<file path="config.mk">
export PLATFORM = ihp-sg13g2
export DESIGN_NAME = mef_rega_zonas_flat
export DESIGN_NICKNAME = d
export VERILOG_FILES = /design/src/rtl/mef_rega_zonas_pkg.sv /design/src/rtl/mef_rega_zonas_if.sv /design/src/rtl/mef_rega_zonas_rr_arbiter.sv /design/src/rtl/mef_rega_zonas.sv /design/src/flat_wrapper.sv
export SDC_FILE = /design/constraint.sdc
export NUM_CORES = 1
export LEC_CHECK = 0
export ABC_AREA = 1
export BUFFER_PORTS_ARGS = -buffer_cell sg13g2_buf_4
export CAP_MARGIN = 20
export CORE_UTILIZATION = 24
export CTS_CLUSTER_SIZE = 7
export DETAILED_ROUTE_END_ITERATION = 10
export SLEW_MARGIN = 20
export SYNTH_ARGS = -nofsm -noshare
export SYNTH_HDL_FRONTEND = slang
export SYNTH_SLANG_ARGS = --single-unit
</file>
<file path="constraint.sdc">
create_clock -name clk -period 2.75 [get_ports clk]
set_input_delay 0 -clock clk [delete_from_list [all_inputs] [get_ports clk]]
set_output_delay 0 -clock clk [all_outputs]
set_load 0.01 [all_outputs]
</file>
<file path="src/rtl/mef_rega_zonas_pkg.sv">
// Shared types for the multi-zone irrigation controller:
// FSM states, per-zone valve modes and the request/sensor decoder.
package mef_rega_pkg;

    typedef enum logic [1:0] {IDLE, RUN, DEAD} state_t;
    typedef enum logic [1:0] {NONE, ASP, GOT, CONF} mode_t;

    function automatic mode_t decode(
        input logic rega,
        input logic vs,
        input logic bs
    );
        mode_t m;
        if (!rega || (!vs && !bs))
            m = NONE;
        else if (vs && bs)
            m = CONF;
        else if (bs)
            m = ASP;
        else
            m = GOT;
        return m;
    endfunction

endpackage

</file>
<file path="src/rtl/mef_rega_zonas_if.sv">
// Zone request/sensor inputs and valve/status outputs of the
// multi-zone irrigation controller.
interface mef_rega_zonas_if #(
    parameter int N_ZONES = 4
);
    localparam int ZW = $clog2(N_ZONES);

    logic               en;
    logic [N_ZONES-1:0] rega;
    logic [N_ZONES-1:0] vs;
    logic [N_ZONES-1:0] bs;
    logic [N_ZONES-1:0] asp;
    logic [N_ZONES-1:0] got;
    logic [N_ZONES-1:0] fault;
    logic               busy;
    logic [ZW-1:0]      zone_idx;

    modport master (
        output en, rega, vs, bs,
        input  asp, got, fault, busy, zone_idx
    );

    modport slave (
        input  en, rega, vs, bs,
        output asp, got, fault, busy, zone_idx
    );

endinterface

</file>
<file path="src/rtl/mef_rega_zonas_rr_arbiter.sv">
// Round-robin zone picker: first eligible zone strictly after
// i_ptr, wrapping, so the last-served zone has lowest priority.
module rr_arbiter_zonas #(
    parameter int N_ZONES = 4
) (
    input  logic [N_ZONES-1:0]         i_elig,
    input  logic [$clog2(N_ZONES)-1:0] i_ptr,
    output logic [$clog2(N_ZONES)-1:0] o_grant,
    output logic                       o_valid
);
    localparam int ZW = $clog2(N_ZONES);

    logic [ZW-1:0] w_j;

    // Scan from farthest to nearest so the nearest hit is written last.
    always_comb begin
        o_grant = '0;
        o_valid = 1'b0;
        w_j     = '0;
        for (int k = N_ZONES; k >= 1; k--) begin
            w_j = ZW'((int'(i_ptr) + k) % N_ZONES);
            if (i_elig[w_j]) begin
                o_grant = w_j;
                o_valid = 1'b1;
            end
        end
    end

endmodule

</file>
<file path="src/rtl/mef_rega_zonas.sv">
// Multi-zone irrigation controller: per-zone mode decode and a
// shared-pump FSM with round-robin, min-on, run-slot and dead time.
module mef_rega_zonas #(
    parameter int N_ZONES     = 4,
    parameter int CNT_W       = 16,
    parameter int RUN_CYCLES  = 1000,
    parameter int MIN_ON      = 16,
    parameter int DEAD_CYCLES = 4
) (
    input logic             clk,
    input logic             reset,
    mef_rega_zonas_if.slave bus
);
    import mef_rega_pkg::*;

    localparam int ZW = $clog2(N_ZONES);
    localparam logic [CNT_W-1:0] MIN_LIM  = CNT_W'(MIN_ON - 1);
    localparam logic [CNT_W-1:0] RUN_LIM  = CNT_W'(RUN_CYCLES - 1);
    localparam logic [CNT_W-1:0] DEAD_LIM = CNT_W'(DEAD_CYCLES - 1);

    if (N_ZONES < 2 || MIN_ON < 1 || DEAD_CYCLES < 1 ||
        RUN_CYCLES < MIN_ON ||
        longint'(RUN_CYCLES) > (longint'(1) << CNT_W) ||
        longint'(DEAD_CYCLES) > (longint'(1) << CNT_W)) begin : g_param_err
        $error("mef_rega_zonas: parameters out of range");
    end

    mode_t              w_mode [N_ZONES];
    logic [N_ZONES-1:0] w_elig;
    logic [N_ZONES-1:0] w_conf;
    logic [ZW-1:0]      w_grant;
    logic               w_valid;
    mode_t              w_cur_mode;
    mode_t              w_new_mode;
    logic [N_ZONES-1:0] w_cur_oh;
    logic [N_ZONES-1:0] w_go_oh;
    logic               w_stop;
    logic               w_go;

    state_t             r_state;
    logic [ZW-1:0]      r_cur;
    mode_t              r_mode_q;
    logic [ZW-1:0]      r_ptr;
    logic [CNT_W-1:0]   r_cnt;
    logic [N_ZONES-1:0] r_asp;
    logic [N_ZONES-1:0] r_got;
    logic [N_ZONES-1:0] r_fault;
    logic               r_busy;
    logic [ZW-1:0]      r_zone;

    always_comb begin
        for (int i = 0; i < N_ZONES; i++) begin
            w_mode[i] = decode(bus.rega[i], bus.vs[i], bus.bs[i]);
            w_elig[i] = (w_mode[i] == ASP) || (w_mode[i] == GOT);
            w_conf[i] = (w_mode[i] == CONF);
        end
    end

    rr_arbiter_zonas #(
        .N_ZONES (N_ZONES)
    ) u_arb (
        .i_elig  (w_elig),
        .i_ptr   (r_ptr),
        .o_grant (w_grant),
        .o_valid (w_valid)
    );

    assign w_cur_mode = w_mode[r_cur];
    assign w_new_mode = w_mode[w_grant];
    assign w_cur_oh   = N_ZONES'(1) << r_cur;
    assign w_go_oh    = N_ZONES'(1) << w_grant;

    // Exit priority: shutdown/conflict, then mode change, then pre-emption.
    assign w_stop = !bus.en || (w_cur_mode == CONF) ||
                    ((w_cur_mode != r_mode_q) && (r_cnt >= MIN_LIM)) ||
                    ((r_cnt >= RUN_LIM) && |(w_elig & ~w_cur_oh));

    assign w_go = bus.en && w_valid &&
                  ((r_state == IDLE) ||
                   ((r_state == DEAD) && (r_cnt >= DEAD_LIM)));

    always_ff @(posedge clk or negedge reset) begin
        if (!reset) begin
            r_state  <= IDLE;
            r_cur    <= '0;
            r_mode_q <= NONE;
            r_ptr    <= ZW'(N_ZONES - 1);
            r_cnt    <= '0;
            r_asp    <= '0;
            r_got    <= '0;
            r_fault  <= '0;
            r_busy   <= 1'b0;
            r_zone   <= '0;
        end else begin
            r_fault <= w_conf;
            if (w_go) begin
                r_state  <= RUN;
                r_cur    <= w_grant;
                r_ptr    <= w_grant;
                r_mode_q <= w_new_mode;
                r_cnt    <= '0;
                r_asp    <= (w_new_mode == ASP) ? w_go_oh : '0;
                r_got    <= (w_new_mode == GOT) ? w_go_oh : '0;
                r_busy   <= 1'b1;
                r_zone   <= w_grant;
            end else begin
                unique case (r_state)
                    RUN: begin
                        if (w_stop) begin
                            r_state <= DEAD;
                            r_cnt   <= '0;
                            r_asp   <= '0;
                            r_got   <= '0;
                            r_busy  <= 1'b0;
                        end else if (r_cnt != '1) begin
                            r_cnt <= r_cnt + CNT_W'(1);
                        end
                    end
                    DEAD: begin
                        if (r_cnt >= DEAD_LIM) begin
                            r_state <= IDLE;
                            r_cnt   <= '0;
                        end else begin
                            r_cnt <= r_cnt + CNT_W'(1);
                        end
                    end
                    default: begin
                    end
                endcase
            end
        end
    end

    assign bus.asp      = r_asp;
    assign bus.got      = r_got;
    assign bus.fault    = r_fault;
    assign bus.busy     = r_busy;
    assign bus.zone_idx = r_zone;

endmodule

</file>
<file path="src/flat_wrapper.sv">
// flat-port wrapper written by rule: the top's interface ports become plain ports
module mef_rega_zonas_flat import mef_rega_pkg::*;
#(
    parameter int N_ZONES     = 4,
    parameter int CNT_W       = 16,
    parameter int RUN_CYCLES  = 1000,
    parameter int MIN_ON      = 16,
    parameter int DEAD_CYCLES = 4
)
  (clk, reset, bus_en, bus_rega, bus_vs, bus_bs, bus_asp, bus_got, bus_fault, bus_busy, bus_zone_idx);
  mef_rega_zonas_if #(.N_ZONES(N_ZONES)) bus_i ();
  input logic clk;
  input logic reset;
  input wire logic [$bits(bus_i.en)-1:0] bus_en;
  input wire logic [$bits(bus_i.rega)-1:0] bus_rega;
  input wire logic [$bits(bus_i.vs)-1:0] bus_vs;
  input wire logic [$bits(bus_i.bs)-1:0] bus_bs;
  output wire logic [$bits(bus_i.asp)-1:0] bus_asp;
  output wire logic [$bits(bus_i.got)-1:0] bus_got;
  output wire logic [$bits(bus_i.fault)-1:0] bus_fault;
  output wire logic [$bits(bus_i.busy)-1:0] bus_busy;
  output wire logic [$bits(bus_i.zone_idx)-1:0] bus_zone_idx;
  assign bus_i.en = bus_en;
  assign bus_i.rega = bus_rega;
  assign bus_i.vs = bus_vs;
  assign bus_i.bs = bus_bs;
  assign bus_asp = bus_i.asp;
  assign bus_got = bus_i.got;
  assign bus_fault = bus_i.fault;
  assign bus_busy = bus_i.busy;
  assign bus_zone_idx = bus_i.zone_idx;
  mef_rega_zonas #(.N_ZONES(N_ZONES), .CNT_W(CNT_W), .RUN_CYCLES(RUN_CYCLES), .MIN_ON(MIN_ON), .DEAD_CYCLES(DEAD_CYCLES)) u_core (.clk(clk), .reset(reset), .bus(bus_i));
endmodule
</file>
* Word-level counts from Yosys, hierarchy flattened *
Cells that the tools add are included.

cells by class
  $add $sub $neg = 5
  mux-type cells = 52
  bitwise logic cells = 4
  shift-type cells = 2
  reduce and logical (&&, ||, !) cells = 46
  multipliers = 0
  div/mod/pow operators = 0
  magnitude comparators = 9
  equal/unequal tests = 22

operators by type and width
  operator                                                number
  two-way mux 16 bit                                      4
  two-way mux 2 bit                                       23
  one-hot mux 16 bit (2 select lines)                     1
  two-way mux 4 bit                                       6
  equality test 2 bit (second input constant)             11
  adder 16 x 1 -> 16 bit (second input constant)          1
  >= comparator 16 x 10 -> 1 bit (second input constant)  1
  >= comparator 16 x 2 -> 1 bit (second input constant)   1
  >= comparator 16 x 4 -> 1 bit (second input constant)   1
  inequality test 16 bit (second input constant)          1
  logical AND 1 bit                                       13
  zero test 1 bit                                         13
  equality test 2 x 1 -> 1 bit (second input constant)    6
  logical OR 1 bit                                        12
  < comparator 2 x 3 -> 1 bit (second input constant)     4
  two-way mux 1 bit                                       11
  binary-select mux 1 bit (select 2 bit)                  4
  binary-select mux 2 bit (select 2 bit)                  2
  left shift 1 x 2 -> 4 bit (first input constant)        2
  >= comparator 3 bit (second input constant)             2
  NOT 2 -> 3 bit                                          2
  adder 2 x 1 -> 2 bit (second input constant)            2
  adder 2 bit (second input constant)                     2
  AND 4 bit                                               1
  other kinds (12)                                        14

word-level totals
  logic and storage cells = 149
  latch bits = 0
  ROM bits = 0
  output and inout bits = 15
  RAM bits = 0
  memories kept = 0
  register bits after elaboration = 37

* Depth between registers and ports, before layout *
Gate-level depths: netlist of the first run.

  depth after elaboration = 19
  depth in mapped cells = 16

* Modules after synthesis *
Synthesis of the first run repeated with hierarchy kept, for this count alone.

unflattened totals
  cell total of the unflattened synthesis = 346
  area total of the unflattened synthesis = 4,517.9 µm²

by module, submodules not included
  module            cells each  area each (µm²)  times used
  mef_rega_zonas    306         4,109.6          1
  rr_arbiter_zonas  40          408.2            1

* Worst setup path after synthesis of the first run *
OpenSTA, ideal clock, no wires.

  kind = flip-flop to flip-flop
  start = register u_core.r_cur[0]
  end = register u_core.r_cnt[10]
  stages on the path, launching flop included = 12
  path buffers = 1
  library setup time = 127 ps
  period minus slack after synthesis = 1,381 ps
  path slack = 1,369 ps
  required time = 2,623 ps
  data arrival time = 1,254 ps
  cells stage by stage = dfrbpq_1 > inv_1 > nand2_1 > nand2b_1 > nand4_1 > xor2_1 > o21ai_1 > nand2_1 > nor2_1 > buf_1 > nand3_1 > o21ai_1

between the ends
  word-level cells in the longest chain between the ends = 11
  elaborated cells on any way between the ends = 20
  those cells by class = 3 x eq/ne; 1 x shift; 6 x mux; 3 x bitwise; 7 x reduce/logical

RTL lines
  element                                                       RTL line                                    source
  from (decl)                                                   mef_rega_zonas.sv:41                        logic [ZW-1:0] r_cur;
  from (signal assigned)                                        mef_rega_zonas.sv:98                        r_cur <= w_grant;
  NOT 2 -> 3 bit (implied by the code)                          mef_rega_zonas.sv:68                        assign w_cur_mode = w_mode[r_cur];
  binary-select mux 2 bit (select 2 bit)                        mef_rega_zonas.sv:68
  two-way mux 2 bit (implied by the code) (2 in series)         mef_rega_zonas.sv:68
  equality test 2 bit or inequality test 2 bit (tied branches)  mef_rega_zonas.sv:74, mef_rega_zonas.sv:75
  logical OR 1 bit or logical AND 1 bit (tied branches)         mef_rega_zonas.sv:74, mef_rega_zonas.sv:75
  logical OR 1 bit                                              mef_rega_zonas.sv:74                        assign w_stop = !bus.en || (w_cur_mode == CONF) ||
  logical OR 1 bit *                                            mef_rega_zonas.sv:75                        ((w_cur_mode != r_mode_q) && (r_cnt >= MIN_LIM)) ||
  two-way mux 16 bit                                            mef_rega_zonas.sv:109                       if (w_stop) begin
  one-hot mux 16 bit (2 select lines)                           mef_rega_zonas.sv:107                       unique case (r_state)
  two-way mux 16 bit                                            mef_rega_zonas.sv:96                        if (w_go) begin
  to (signal assigned)                                          mef_rega_zonas.sv:116                       r_cnt <= r_cnt + CNT_W'(1);
  to (signal assigned)                                          mef_rega_zonas.sv:124                       r_cnt <= r_cnt + CNT_W'(1);
  to (decl)                                                     mef_rega_zonas.sv:44                        logic [CNT_W-1:0] r_cnt;

Mark *: on every way between the ends. The rest lies on a longest branch, timed or not. The select of a mux whose other input is x is not followed.
A chain may end at the register's enable or synchronous reset.

* Worst setup path after layout of the first run *
  start = register u_core.r_cur[0]
  end = register u_core.r_cnt[11]

Same word-level chain as after synthesis.

==> run metrics, run 1 <==
n_taps 0; clock tree sinks 37; DR vias roughly 2300; initial core utilization between 20% and 30%; clock tree from TritonCTS built; n_diodes 0; post-place setup slack 1.02 ns; Metal3 wire length 3850 µm; Setup crit end kind flip-flop; Syn Inst Count about 330; worst slew pin tran about 0.25 ns; hold-critical path depth 3; max-fanout violation count 0; LEAKAGE just under 800 nW; Critical Path Start Type flip-flop; Syn-to-layout area delta 17.7%; hold_ws between 0.006 and 0.007 ns; Max Root-Sink Buffers 2; Distinct cells, synth 24; Min-Delay Endpoint u_core.bus.fault[1]; Metal4 wire len about 84 µm; WS Path Type flip-flop to flip-flop; Die ar. about 28000 µm²; post-synth top area share 42.3%; DRT Metal2 WL 4430 µm; Final setup viols 0; Post-CTS Setup Repair Bufs 0; Register-to-Register Setup Slack between 1 and 1.5 ns; RSZ-0062 raised after global routing false; DRT iter0 DRCs between 100 and 150; First-pass DRT Iterations 4; clock tree root driver cell buf_4; Max Cap Viol 0; Post-Syn Area 4290 µm²; Routed Antenna Nets 0; share of cells above drive strength 1 a little over an eighth; routed len/inst 21.6 µm; total I/O pin count 30; Total Routing Usage GR 4.23%; Yosys warning count 1; Num CTS Buffers 9; Worst-path clk slew ~0.040 ns; Req. time, crit path 2.85 ns; Final Critical Period between 1.5 and 2 ns; synthesized area per cell 13.1 µm²; worst setup margin approximately 1.0 ns; CP Max Fanout 8; peak supply drop around 3.6 mV; Port Buffers 29; Placement Rows 34; hold crit path type primary input to flip-flop; setup_tns 0 ns; Via density 5.86; first-pass GRT wire length ~14000 µm; leading area contributor after synthesis dfrbpq_1; outcome finished, final reports clean; Die H ~170 µm; # DRC 0; Yosys reg bits 37; CORE AREA 17100 µm²; worst reg2reg path endpoint u_core.r_cnt[11]; fmax between 500 and 600 MHz; grt ovf 0; Routed WL 8370 µm; Clk Latency, worst-skew pair 0.23 ns; top post-synthesis cells by count nand2_1 (61), nand3_1 (61), inv_1 (41); worst path cell trace inv_1 > nand2_1 > nand2b_1 > nand4_1 > xor2_1 > o21ai_1 > nand2_1 > nor2_1 > buf_1 > nand3_1 > o21ai_1; predominant post-synthesis flop cell dfrbpq_1; Power Density 399 nW/µm²; Hold Crit Start bus_bs[1]; RR Startpoint u_core.r_cur[0]; gpl congestion about 0.52; critical path arrival about 1.8 ns; Final Max Slew Viols 0; R2R depth 11; Power, Total just over 2 mW; net count after synthesis ~340; Final Net Count between 400 and 500; Die X 169 µm; final worst path period share between 60 and 70%; Seq/Total Area, Yosys a little over two fifths; main area contributors after synthesis dfrbpq_1 (42%), nand3_1 (13%), nand2_1 (10%), inv_1 (5.2%), o21ai_1 (4.7%); max incr delay on CP around 0.22 ns; hpwl dp ~6800 µm; clk_skew 0.00739 ns; vias in the first global route about 2400; H-tree levels 3; Final Hold Fails 0; Critical-path top delay cell dfrbpq_1; largest net degree at the start of global routing 9; initial antenna violation count 0; Slew HR ~90%
-- critical path, delay by kind of cell (launching register included) --
| family | cells | cell delay [ns] |
|---|---|---|
| buffers and inverters | 2 | 0.31 |
| flip-flops | 1 | 0.22 |
| AND/OR/NAND/NOR | 6 | 0.76 |
| AO/OA/AOI/OAI | 2 | 0.18 |
| XOR/XNOR | 1 | 0.14 |
-- final cells by class --
type                    instances  area, µm²
repair buffers                 51        653
multi-input cells             243       2180
inverters                      44        245
clock inverters                 3       16.3
clock buffers                   9        131
flip-flops and latches         37       1810
fillers                      1173      12000
-- power by group --
part	switching (mW)	internal (mW)
clock	0.126	0.123
sequential	0.0598	0.892
combinational	0.507	0.302
-- what timing repair did --
action | in CTS | in global routing
gates resized for setup | 0 | 0
hold buffers | 4 | 4
hold endpoints to repair | 7 | 2
-- how the worst max path moves through the flow --
stage | start | to | slack, ns | cells past startpoint
finish | u_core.r_cur[0] | u_core.r_cnt[11] | 1.01 | 11
global route | u_core.r_cur[0] | u_core.r_cnt[11] | 0.80 | 11
CTS | u_core.r_cur[0] | u_core.r_cnt[8] | 1.0 | 11
detailed placement | u_core.r_cur[0] | u_core.r_cnt[11] | 1.02 | 11
global placement | u_core.r_cur[0] | u_core.r_cnt[11] | 1.09 | 11
floorplan | u_core.r_cur[0] | u_core.r_cnt[10] | 1.37 | 11
-- per-layer routing --
metal,global-route usage (%),vias up,part of all wire [%]
Metal3,7.28,26,46
Metal4,0.0320,0,1.0
Metal2,9.84,1020,53
Metal1,-,1221,-
Metal5,0,-,0
-- sequential cells by signal, summed over array words and instances, names as in the netlist --
register / flops
u_core.r_state: 2
u_core.r_cur: 2
u_core.r_mode_q: 2
u_core.bus.busy: 1
u_core.bus.got: 4
u_core.r_cnt: 16
u_core.bus.fault: 4
u_core.r_ptr: 2
u_core.bus.asp: 4
-- cells in the final DEF, fill, tap and decap left out, types with 3 or more instances in the layout --
master	netlist	routed
nand3_1	61	61
nand2_1	61	61
inv_1	41	44
buf_4	2	38
dfrbpq_1	37	37
nor2_1	23	23
o21ai_1	22	22
buf_1	2	14
nand2b_1	11	11
a21oi_1	10	10
xnor2_1	9	9
dlygate4sd3_1	0	8
nor3_1	7	7
nand2_2	7	7
nor2b_1	6	6
and2_1	5	5
nand4_1	4	4
xor2_1	4	4
nor2_2	3	3
a22oi_1	3	3
a21o_1	3	3
inv_2	3	3
-- through the flow --
stage               cell area [µm²]  instances  utilization [%]
CTS                            4980        383             29.1
finish                         5040        387             29.5
global placement               4760        367             27.9
floorplan                      4290        328                -
detailed placement             4760        367             27.9
global route                   5040        387             29.5
-- cell families after synthesis --
logic type	after synthesis	share of synthesized area, %
AO/OA/AOI/OAI	38	8.42
XOR/XNOR	13	4.40
buffers and inverters	48	6.73
flip-flops	37	42.3
AND/OR/NAND/NOR	192	38.1
(Power assumes the default switching activity.)
==> inputs of run 2 (changes only) <==
- clock period: 2.75 -> 1.4 ns (I/O delays scaled with it)
==> run metrics, run 2 (synthesis gave the netlist of run 1 again) <==
Max Cap Viol 0 (unchanged); final worst path period share 107% (was 63.2%); commonest non-fill, non-tap cell in the layout buf_1; Final Critical Period 1.49 ns (was 1.74 ns); Hold Crit Start bus_bs[2] (was bus_bs[1]); grt ovf 0 (unchanged); CP dominant cell by count nand2_2; post-place setup slack -0.108 ns (was 1.02 ns); fmax 670 MHz (was 575 MHz); clk_skew 0.00808 ns (was 0.00739 ns); largest net degree at the start of global routing 9 (unchanged); worst reg2reg path endpoint u_core.bus.got[2] (was u_core.r_cnt[11]); gpl congestion 0.513 (was 0.521); Req. time, crit path 1.51 ns (was 2.85 ns); Clk Latency, worst-skew pair 0.23 ns (about the same); clock tree sinks 37 (unchanged); total I/O pin count 30 (unchanged); critical path capture point u_core.bus.got[2] (was u_core.r_cnt[11]); WS Path Type flip-flop to flip-flop (unchanged); Max Root-Sink Buffers 2 (unchanged); share of cells above drive strength 1 26.1% (was 13.7%); First-pass DRT Iterations 4 (unchanged); # DRC 0 (unchanged); Placement Rows 34 (unchanged); Final Hold Fails 0 (unchanged); most frequent cells in the layout buf_1 (81), nand3_1 (61), buf_4 (42) (was nand3_1 (61), nand2_1 (61), inv_1 (44)); peak supply drop 10.5 mV (was 3.60 mV); CORE AREA 17100 µm² (unchanged); worst setup margin -0.0928 ns (was 1.01 ns); Num CTS Buffers 9 (unchanged); Critical-path top delay cell dfrbpq_2 (was dfrbpq_1); Critical Path Start Type flip-flop (unchanged); hold crit path type primary input to flip-flop (unchanged); n_taps 0 (unchanged); initial antenna violation count 0 (unchanged); initial core utilization 25.1% (unchanged); crit path launch u_core.r_ptr[0] (was u_core.r_cur[0]); clock tree root driver cell buf_4 (unchanged); Final setup viols 26 (was 0); Syn-to-layout area delta 35.7% (was 17.7%); Slew HR 89.5% (was 90.1%); Routed WL 9510 µm (was 8370 µm); Total Routing Usage GR 4.54% (was 4.23%); fin area 5820 µm² (was 5040 µm²); DR vias 2563 (was 2267); DRT iter0 DRCs 137 (was 106); LEAKAGE 727 nW (was 771 nW); outcome finished, violations left (was finished, final reports clean); hold_ws 0.0367 ns (was 0.00670 ns); Power Density 804 nW/µm² (was 399 nW/µm²); Die H 169 µm (unchanged); Post-DP Area 5310 µm² (was 4760 µm²); RSZ-0062 raised after global routing true (was false); largest reg by FF count u_core.r_cnt (unchanged); worst path cell trace xor2_1 > buf_2 > nand2_2 > and2_2 > nand3_1 > nand2_2 > buf_1 > nor3_2 > nor2_2 > nand2_2 > nand3_1 > nand2_1 (was inv_1 > nand2_1 > nand2b_1 > nand4_1 > xor2_1 > o21ai_1 > nand2_1 > nor2_1 > buf_1 > nand3_1 > o21ai_1); clock tree from TritonCTS built (unchanged); routed len/inst 20.5 µm (was 21.6 µm); RR Startpoint u_core.r_ptr[0] (was u_core.r_cur[0]); critical path arrival 1.60 ns (was 1.83 ns); max-fanout violation count 0 (unchanged); Worst-path clk slew 0.05 ns (was 0.04 ns); vias in the first global route 2577 (was 2385); max incr delay on CP 0.24 ns (was 0.22 ns); Routed Antenna Nets 0 (unchanged); R2R depth 12 (was 11); n_diodes 0 (unchanged); Setup crit end kind flip-flop (unchanged); Register-to-Register Setup Slack -0.09 ns (was 1.01 ns); hpwl dp 7360 µm (was 6760 µm); Via density 5.54 (was 5.86); Final Max Slew Viols 0 (unchanged); setup_tns -0.938 ns (was 0 ns); first-pass GRT wire length 15000 µm (was 13900 µm); violated checks setup timing; H-tree levels 3 (unchanged); Final Net Count 477 (was 401); Die X 169 µm (unchanged); CP Max Fanout 7 (was 8); Port Buffers 29 (unchanged); Die ar. 28400 µm² (unchanged); Largest register FFs 16 (unchanged); worst slew pin tran 0.264 ns (was 0.248 ns)
-- run 2: cell types whose count changed in the layout (fill, tap and decap cells not counted), moves of 4 or more --
cell,before,now
nand2_1,61,39
dlygate4sd3_1,8,1
inv_1,44,40
a21oi_2,0,5
buf_4,38,42
dfrbpq_2,0,7
nor2_1,23,17
nor2_2,3,9
buf_1,14,81
dfrbpq_1,37,30
nand2_2,7,29
buf_2,0,10
a21oi_1,10,5
-- run 2: area by class of cell --
type | instances | area, µm²
Fill cell | 1174 | 11300
Multi-Input combinational cell | 243 | 2360
Sequential cell | 37 | 1830
Timing Repair Buffer | 127 | 1220
Inverter | 44 | 263
Clock buffer | 9 | 131
Clock inverter | 3 | 16.3
-- run 2: stage by stage --
step	utilization (%)	total power, mW	std cells
6_report	34.0	4.67	463
4_1_cts	32.9	4.39	455
2_1_floorplan	-	2.97	328
3_5_place_dp	31.1	3.72	438
5_1_grt	34.0	4.98	463
3_3_place_gp	31.1	3.68	438
-- run 2: worst min path at each step --
stage | to | slack (ns) | cells after the start
5_1_grt | u_core.bus.fault[3] | 0.03 | 4
3_3_place_gp | u_core.r_cur[0] | 0.22 | 1
2_1_floorplan | u_core.bus.asp[0] | 0.1 | 0
3_5_place_dp | u_core.r_cur[0] | 0.22 | 1
6_report | u_core.bus.fault[2] | 0.04 | 4
4_1_cts | u_core.bus.fault[2] | 0.03 | 4
-- run 2: what timing repair did --
| item | 4_1_cts | 5_1_grt |
|---|---|---|
| gates resized for setup | 31 | 39 |
| endpoints found under the hold margin | 3 | 0 |
| endpoints found under the setup margin | 28 | 28 |
| hold buffers | 1 | 0 |
| setup buffers | 4 | 9 |
| pin swaps | 11 | 21 |
-- run 2: where the power goes --
| group | internal (mW) | total, mW | switching [mW] |
|---|---|---|---|
| Sequential | 1.76 | 1.88 | 0.116 |
| Combinational | 1.02 | 2.30 | 1.29 |
| Clock | 0.242 | 0.494 | 0.251 |
| Total | 3.02 | 4.67 | 1.66 |
-- run 2: worst max-delay path, delay by kind of cell (launching register included) --
kind                      cells  cell delay [ns]
buffers and inverters         2             0.24
DFF                           1             0.24
xor gates and xnor gates      1             0.22
and+or+nand+nor               9             0.66
-- run 2: per-layer routing --
layer / track usage, % / wire length (µm) / share of wire (%)
Metal2: 11.3 / 5140 / 54
Metal3: 7.29 / 4070 / 43
Metal4: 0 / 293 / 3.1
Metal5: 0 / 0 / 0
==> inputs of run 3 (changes only) <==
- MAX_ROUTING_LAYER: not set -> Metal4
==> run metrics, run 3 (synthesis gave the netlist of run 1 again) <==
DRT iter0 DRCs 157 (was 137); Power Density 805 nW/µm² (was 804 nW/µm²); max incr delay on CP 0.24 ns (about the same); WS Path Type flip-flop to flip-flop (unchanged); Final Max Slew Viols 0 (unchanged); post-place setup slack -0.108 ns (unchanged); Top Family by Delay on Critical Path simple AND/OR/NAND/NOR gates (unchanged); Clk Latency, worst-skew pair 0.23 ns (about the same); Final Net Count 477 (unchanged); Core Util, Final 34.0% (unchanged); DRT Metal2 WL 5120 µm (was 5140 µm); Die X 169 µm (unchanged); Req. time, crit path 1.51 ns (about the same); Buf+Inv Stages, Crit Path 2 (unchanged); fmax 665 MHz (was 670 MHz); hpwl dp 7360 µm (unchanged); share of cells above drive strength 1 26.1% (unchanged); Num CTS Buffers 9 (unchanged); Critical Path Start Type flip-flop (unchanged); Critical-path top delay cell dfrbpq_2 (unchanged); CP Max Fanout 7 (unchanged); Routed Antenna Nets 0 (unchanged); final worst path period share 107% (about the same); largest net degree at the start of global routing 9 (unchanged); # DRC 0 (unchanged); hold crit path type primary input to flip-flop (unchanged); Final Critical Period 1.50 ns (was 1.49 ns); peak supply drop 10.5 mV (about the same); critical path arrival 1.61 ns (was 1.60 ns); Psw 1.66 mW (about the same); Max Root-Sink Buffers 2 (unchanged); max-fanout violation count 0 (unchanged); LEAKAGE 727 nW (about the same); Metal3 wire length 4070 µm (about the same); clk_skew 0.00884 ns (was 0.00808 ns); Post-DP Area 5310 µm² (unchanged); Final Hold Fails 0 (unchanged); largest reg by FF count u_core.r_cnt (unchanged); commonest non-fill, non-tap cell in the layout buf_1 (unchanged); first-pass GRT wire length 15000 µm (about the same); routed len/inst 20.6 µm (was 20.5 µm); vias in the first global route 2592 (was 2577); Power Internal 3.02 mW (about the same); clock tree root driver cell buf_4 (unchanged); n_diodes 0 (unchanged); Die H 169 µm (unchanged); Sequential Power Share 40.1% (was 40.2%); hold_ws 0.0366 ns (was 0.0367 ns); Metal4 wire len 333 µm (was 293 µm); Slew HR 89.5% (about the same); grt ovf 0 (unchanged); worst path cell trace xor2_1 > inv_2 > nand2_1 > and2_2 > nand2_2 > nand2_2 > nand2_2 > buf_1 > nor3_2 > nor2_2 > nand2_2 > nand3_1 > nand2_1 (was xor2_1 > buf_2 > nand2_2 > and2_2 > nand3_1 > nand2_2 > buf_1 > nor3_2 > nor2_2 > nand2_2 > nand3_1 > nand2_1); Syn-to-layout area delta 35.7% (unchanged); CP dominant cell by count nand2_2 (unchanged); Clock power frac 10.6% (about the same); Max Cap Viol 0 (unchanged); clock tree from TritonCTS built (unchanged); outcome finished, violations left (unchanged); initial antenna violation count 0 (unchanged); n_taps 0 (unchanged); Die ar. 28400 µm² (unchanged); Final setup viols 27 (was 26); Power, Total 4.68 mW (was 4.67 mW); Inst Count DP 438 (unchanged); Routed WL 9520 µm (was 9510 µm); First-pass DRT Iterations 4 (unchanged); CORE AREA 17100 µm² (unchanged); initial core utilization 25.1% (unchanged); Port Buffers 29 (unchanged); Placement Rows 34 (unchanged); gpl congestion 0.637 (was 0.513); Via density 5.56 (was 5.54); violated checks setup timing (unchanged); Worst-path clk slew 0.05 ns (about the same); Gate power share 49.3% (about the same); DR vias 2573 (was 2563); most frequent cells in the layout buf_1 (81), nand3_1 (61), buf_4 (42) (unchanged); Setup crit end kind flip-flop (unchanged); Largest register FFs 16 (unchanged); setup_tns -1.14 ns (was -0.938 ns); total I/O pin count 30 (unchanged); fin area 5820 µm² (unchanged); clock tree sinks 37 (unchanged); fin cells 463 (unchanged); RSZ-0062 raised after global routing true (unchanged); worst slew pin tran 0.264 ns (about the same); worst setup margin -0.103 ns (was -0.0928 ns); Total Routing Usage GR 6.30% (was 4.54%); Sw Ratio 35.5% (was 35.4%); H-tree levels 3 (unchanged)
run 3: cell counts in the layout (fill, tap and decap cells not counted):
No cell type changed its count.
run 3: layer usage:
layer	share of wire, %	track usage (%)
Metal2	54	11.3
Metal3	43	7.31
Metal4	3.5	0
Metal5	0	-
run 3: final timing paths:
path	slack (ns)	cells after the start	from	endpoint
max	-0.10	13	u_core.r_ptr[0]	u_core.bus.got[2]
min	0.04	4	bus_bs[2]	u_core.bus.fault[2]
max in group asynchronous	0.72	3	reset	u_core.r_cnt[10]
min reg2reg	0.31	2	u_core.bus.asp[2]	u_core.bus.asp[2]
min in group asynchronous	0.35	2	reset	u_core.r_cur[0]
max reg2reg	-0.10	13	u_core.r_ptr[0]	u_core.bus.got[2]
run 3: worst reg2reg max path: cells and delay by family (launching register included):
kind | cells | stage delay [ns]
buffers and inverters | 2 | 0.20
XOR/XNOR | 1 | 0.22
flip-flops | 1 | 0.24
AND/OR/NAND/NOR | 10 | 0.72
run 3: power by group through the flow:
stage                     registers, mW  logic, mW  clock network (mW)
after floorplan                    1.88       1.09                   0
after global placement             1.87       1.81                   0
after detailed placement           1.87       1.85                   0
after CTS                          1.87       2.02               0.510
after global routing               1.90       2.53               0.553
final                              1.88       2.31               0.497
run 3: cell type report:
cell class	count	area [µm²]
inverters	44	263
flip-flops and latches	37	1830
multi-input cells	243	2360
clock inverters	3	16.3
fillers	1174	11300
repair buffers	127	1220
clock buffers	9	131
run 3: what timing repair did:
action | 4_1_cts | 5_1_grt
setup endpoints to repair | 28 | 28
gates resized for setup | 31 | 39
setup buffers | 4 | 9
hold endpoints to repair | 3 | 0
pin swaps | 11 | 22
hold buffers | 1 | 0
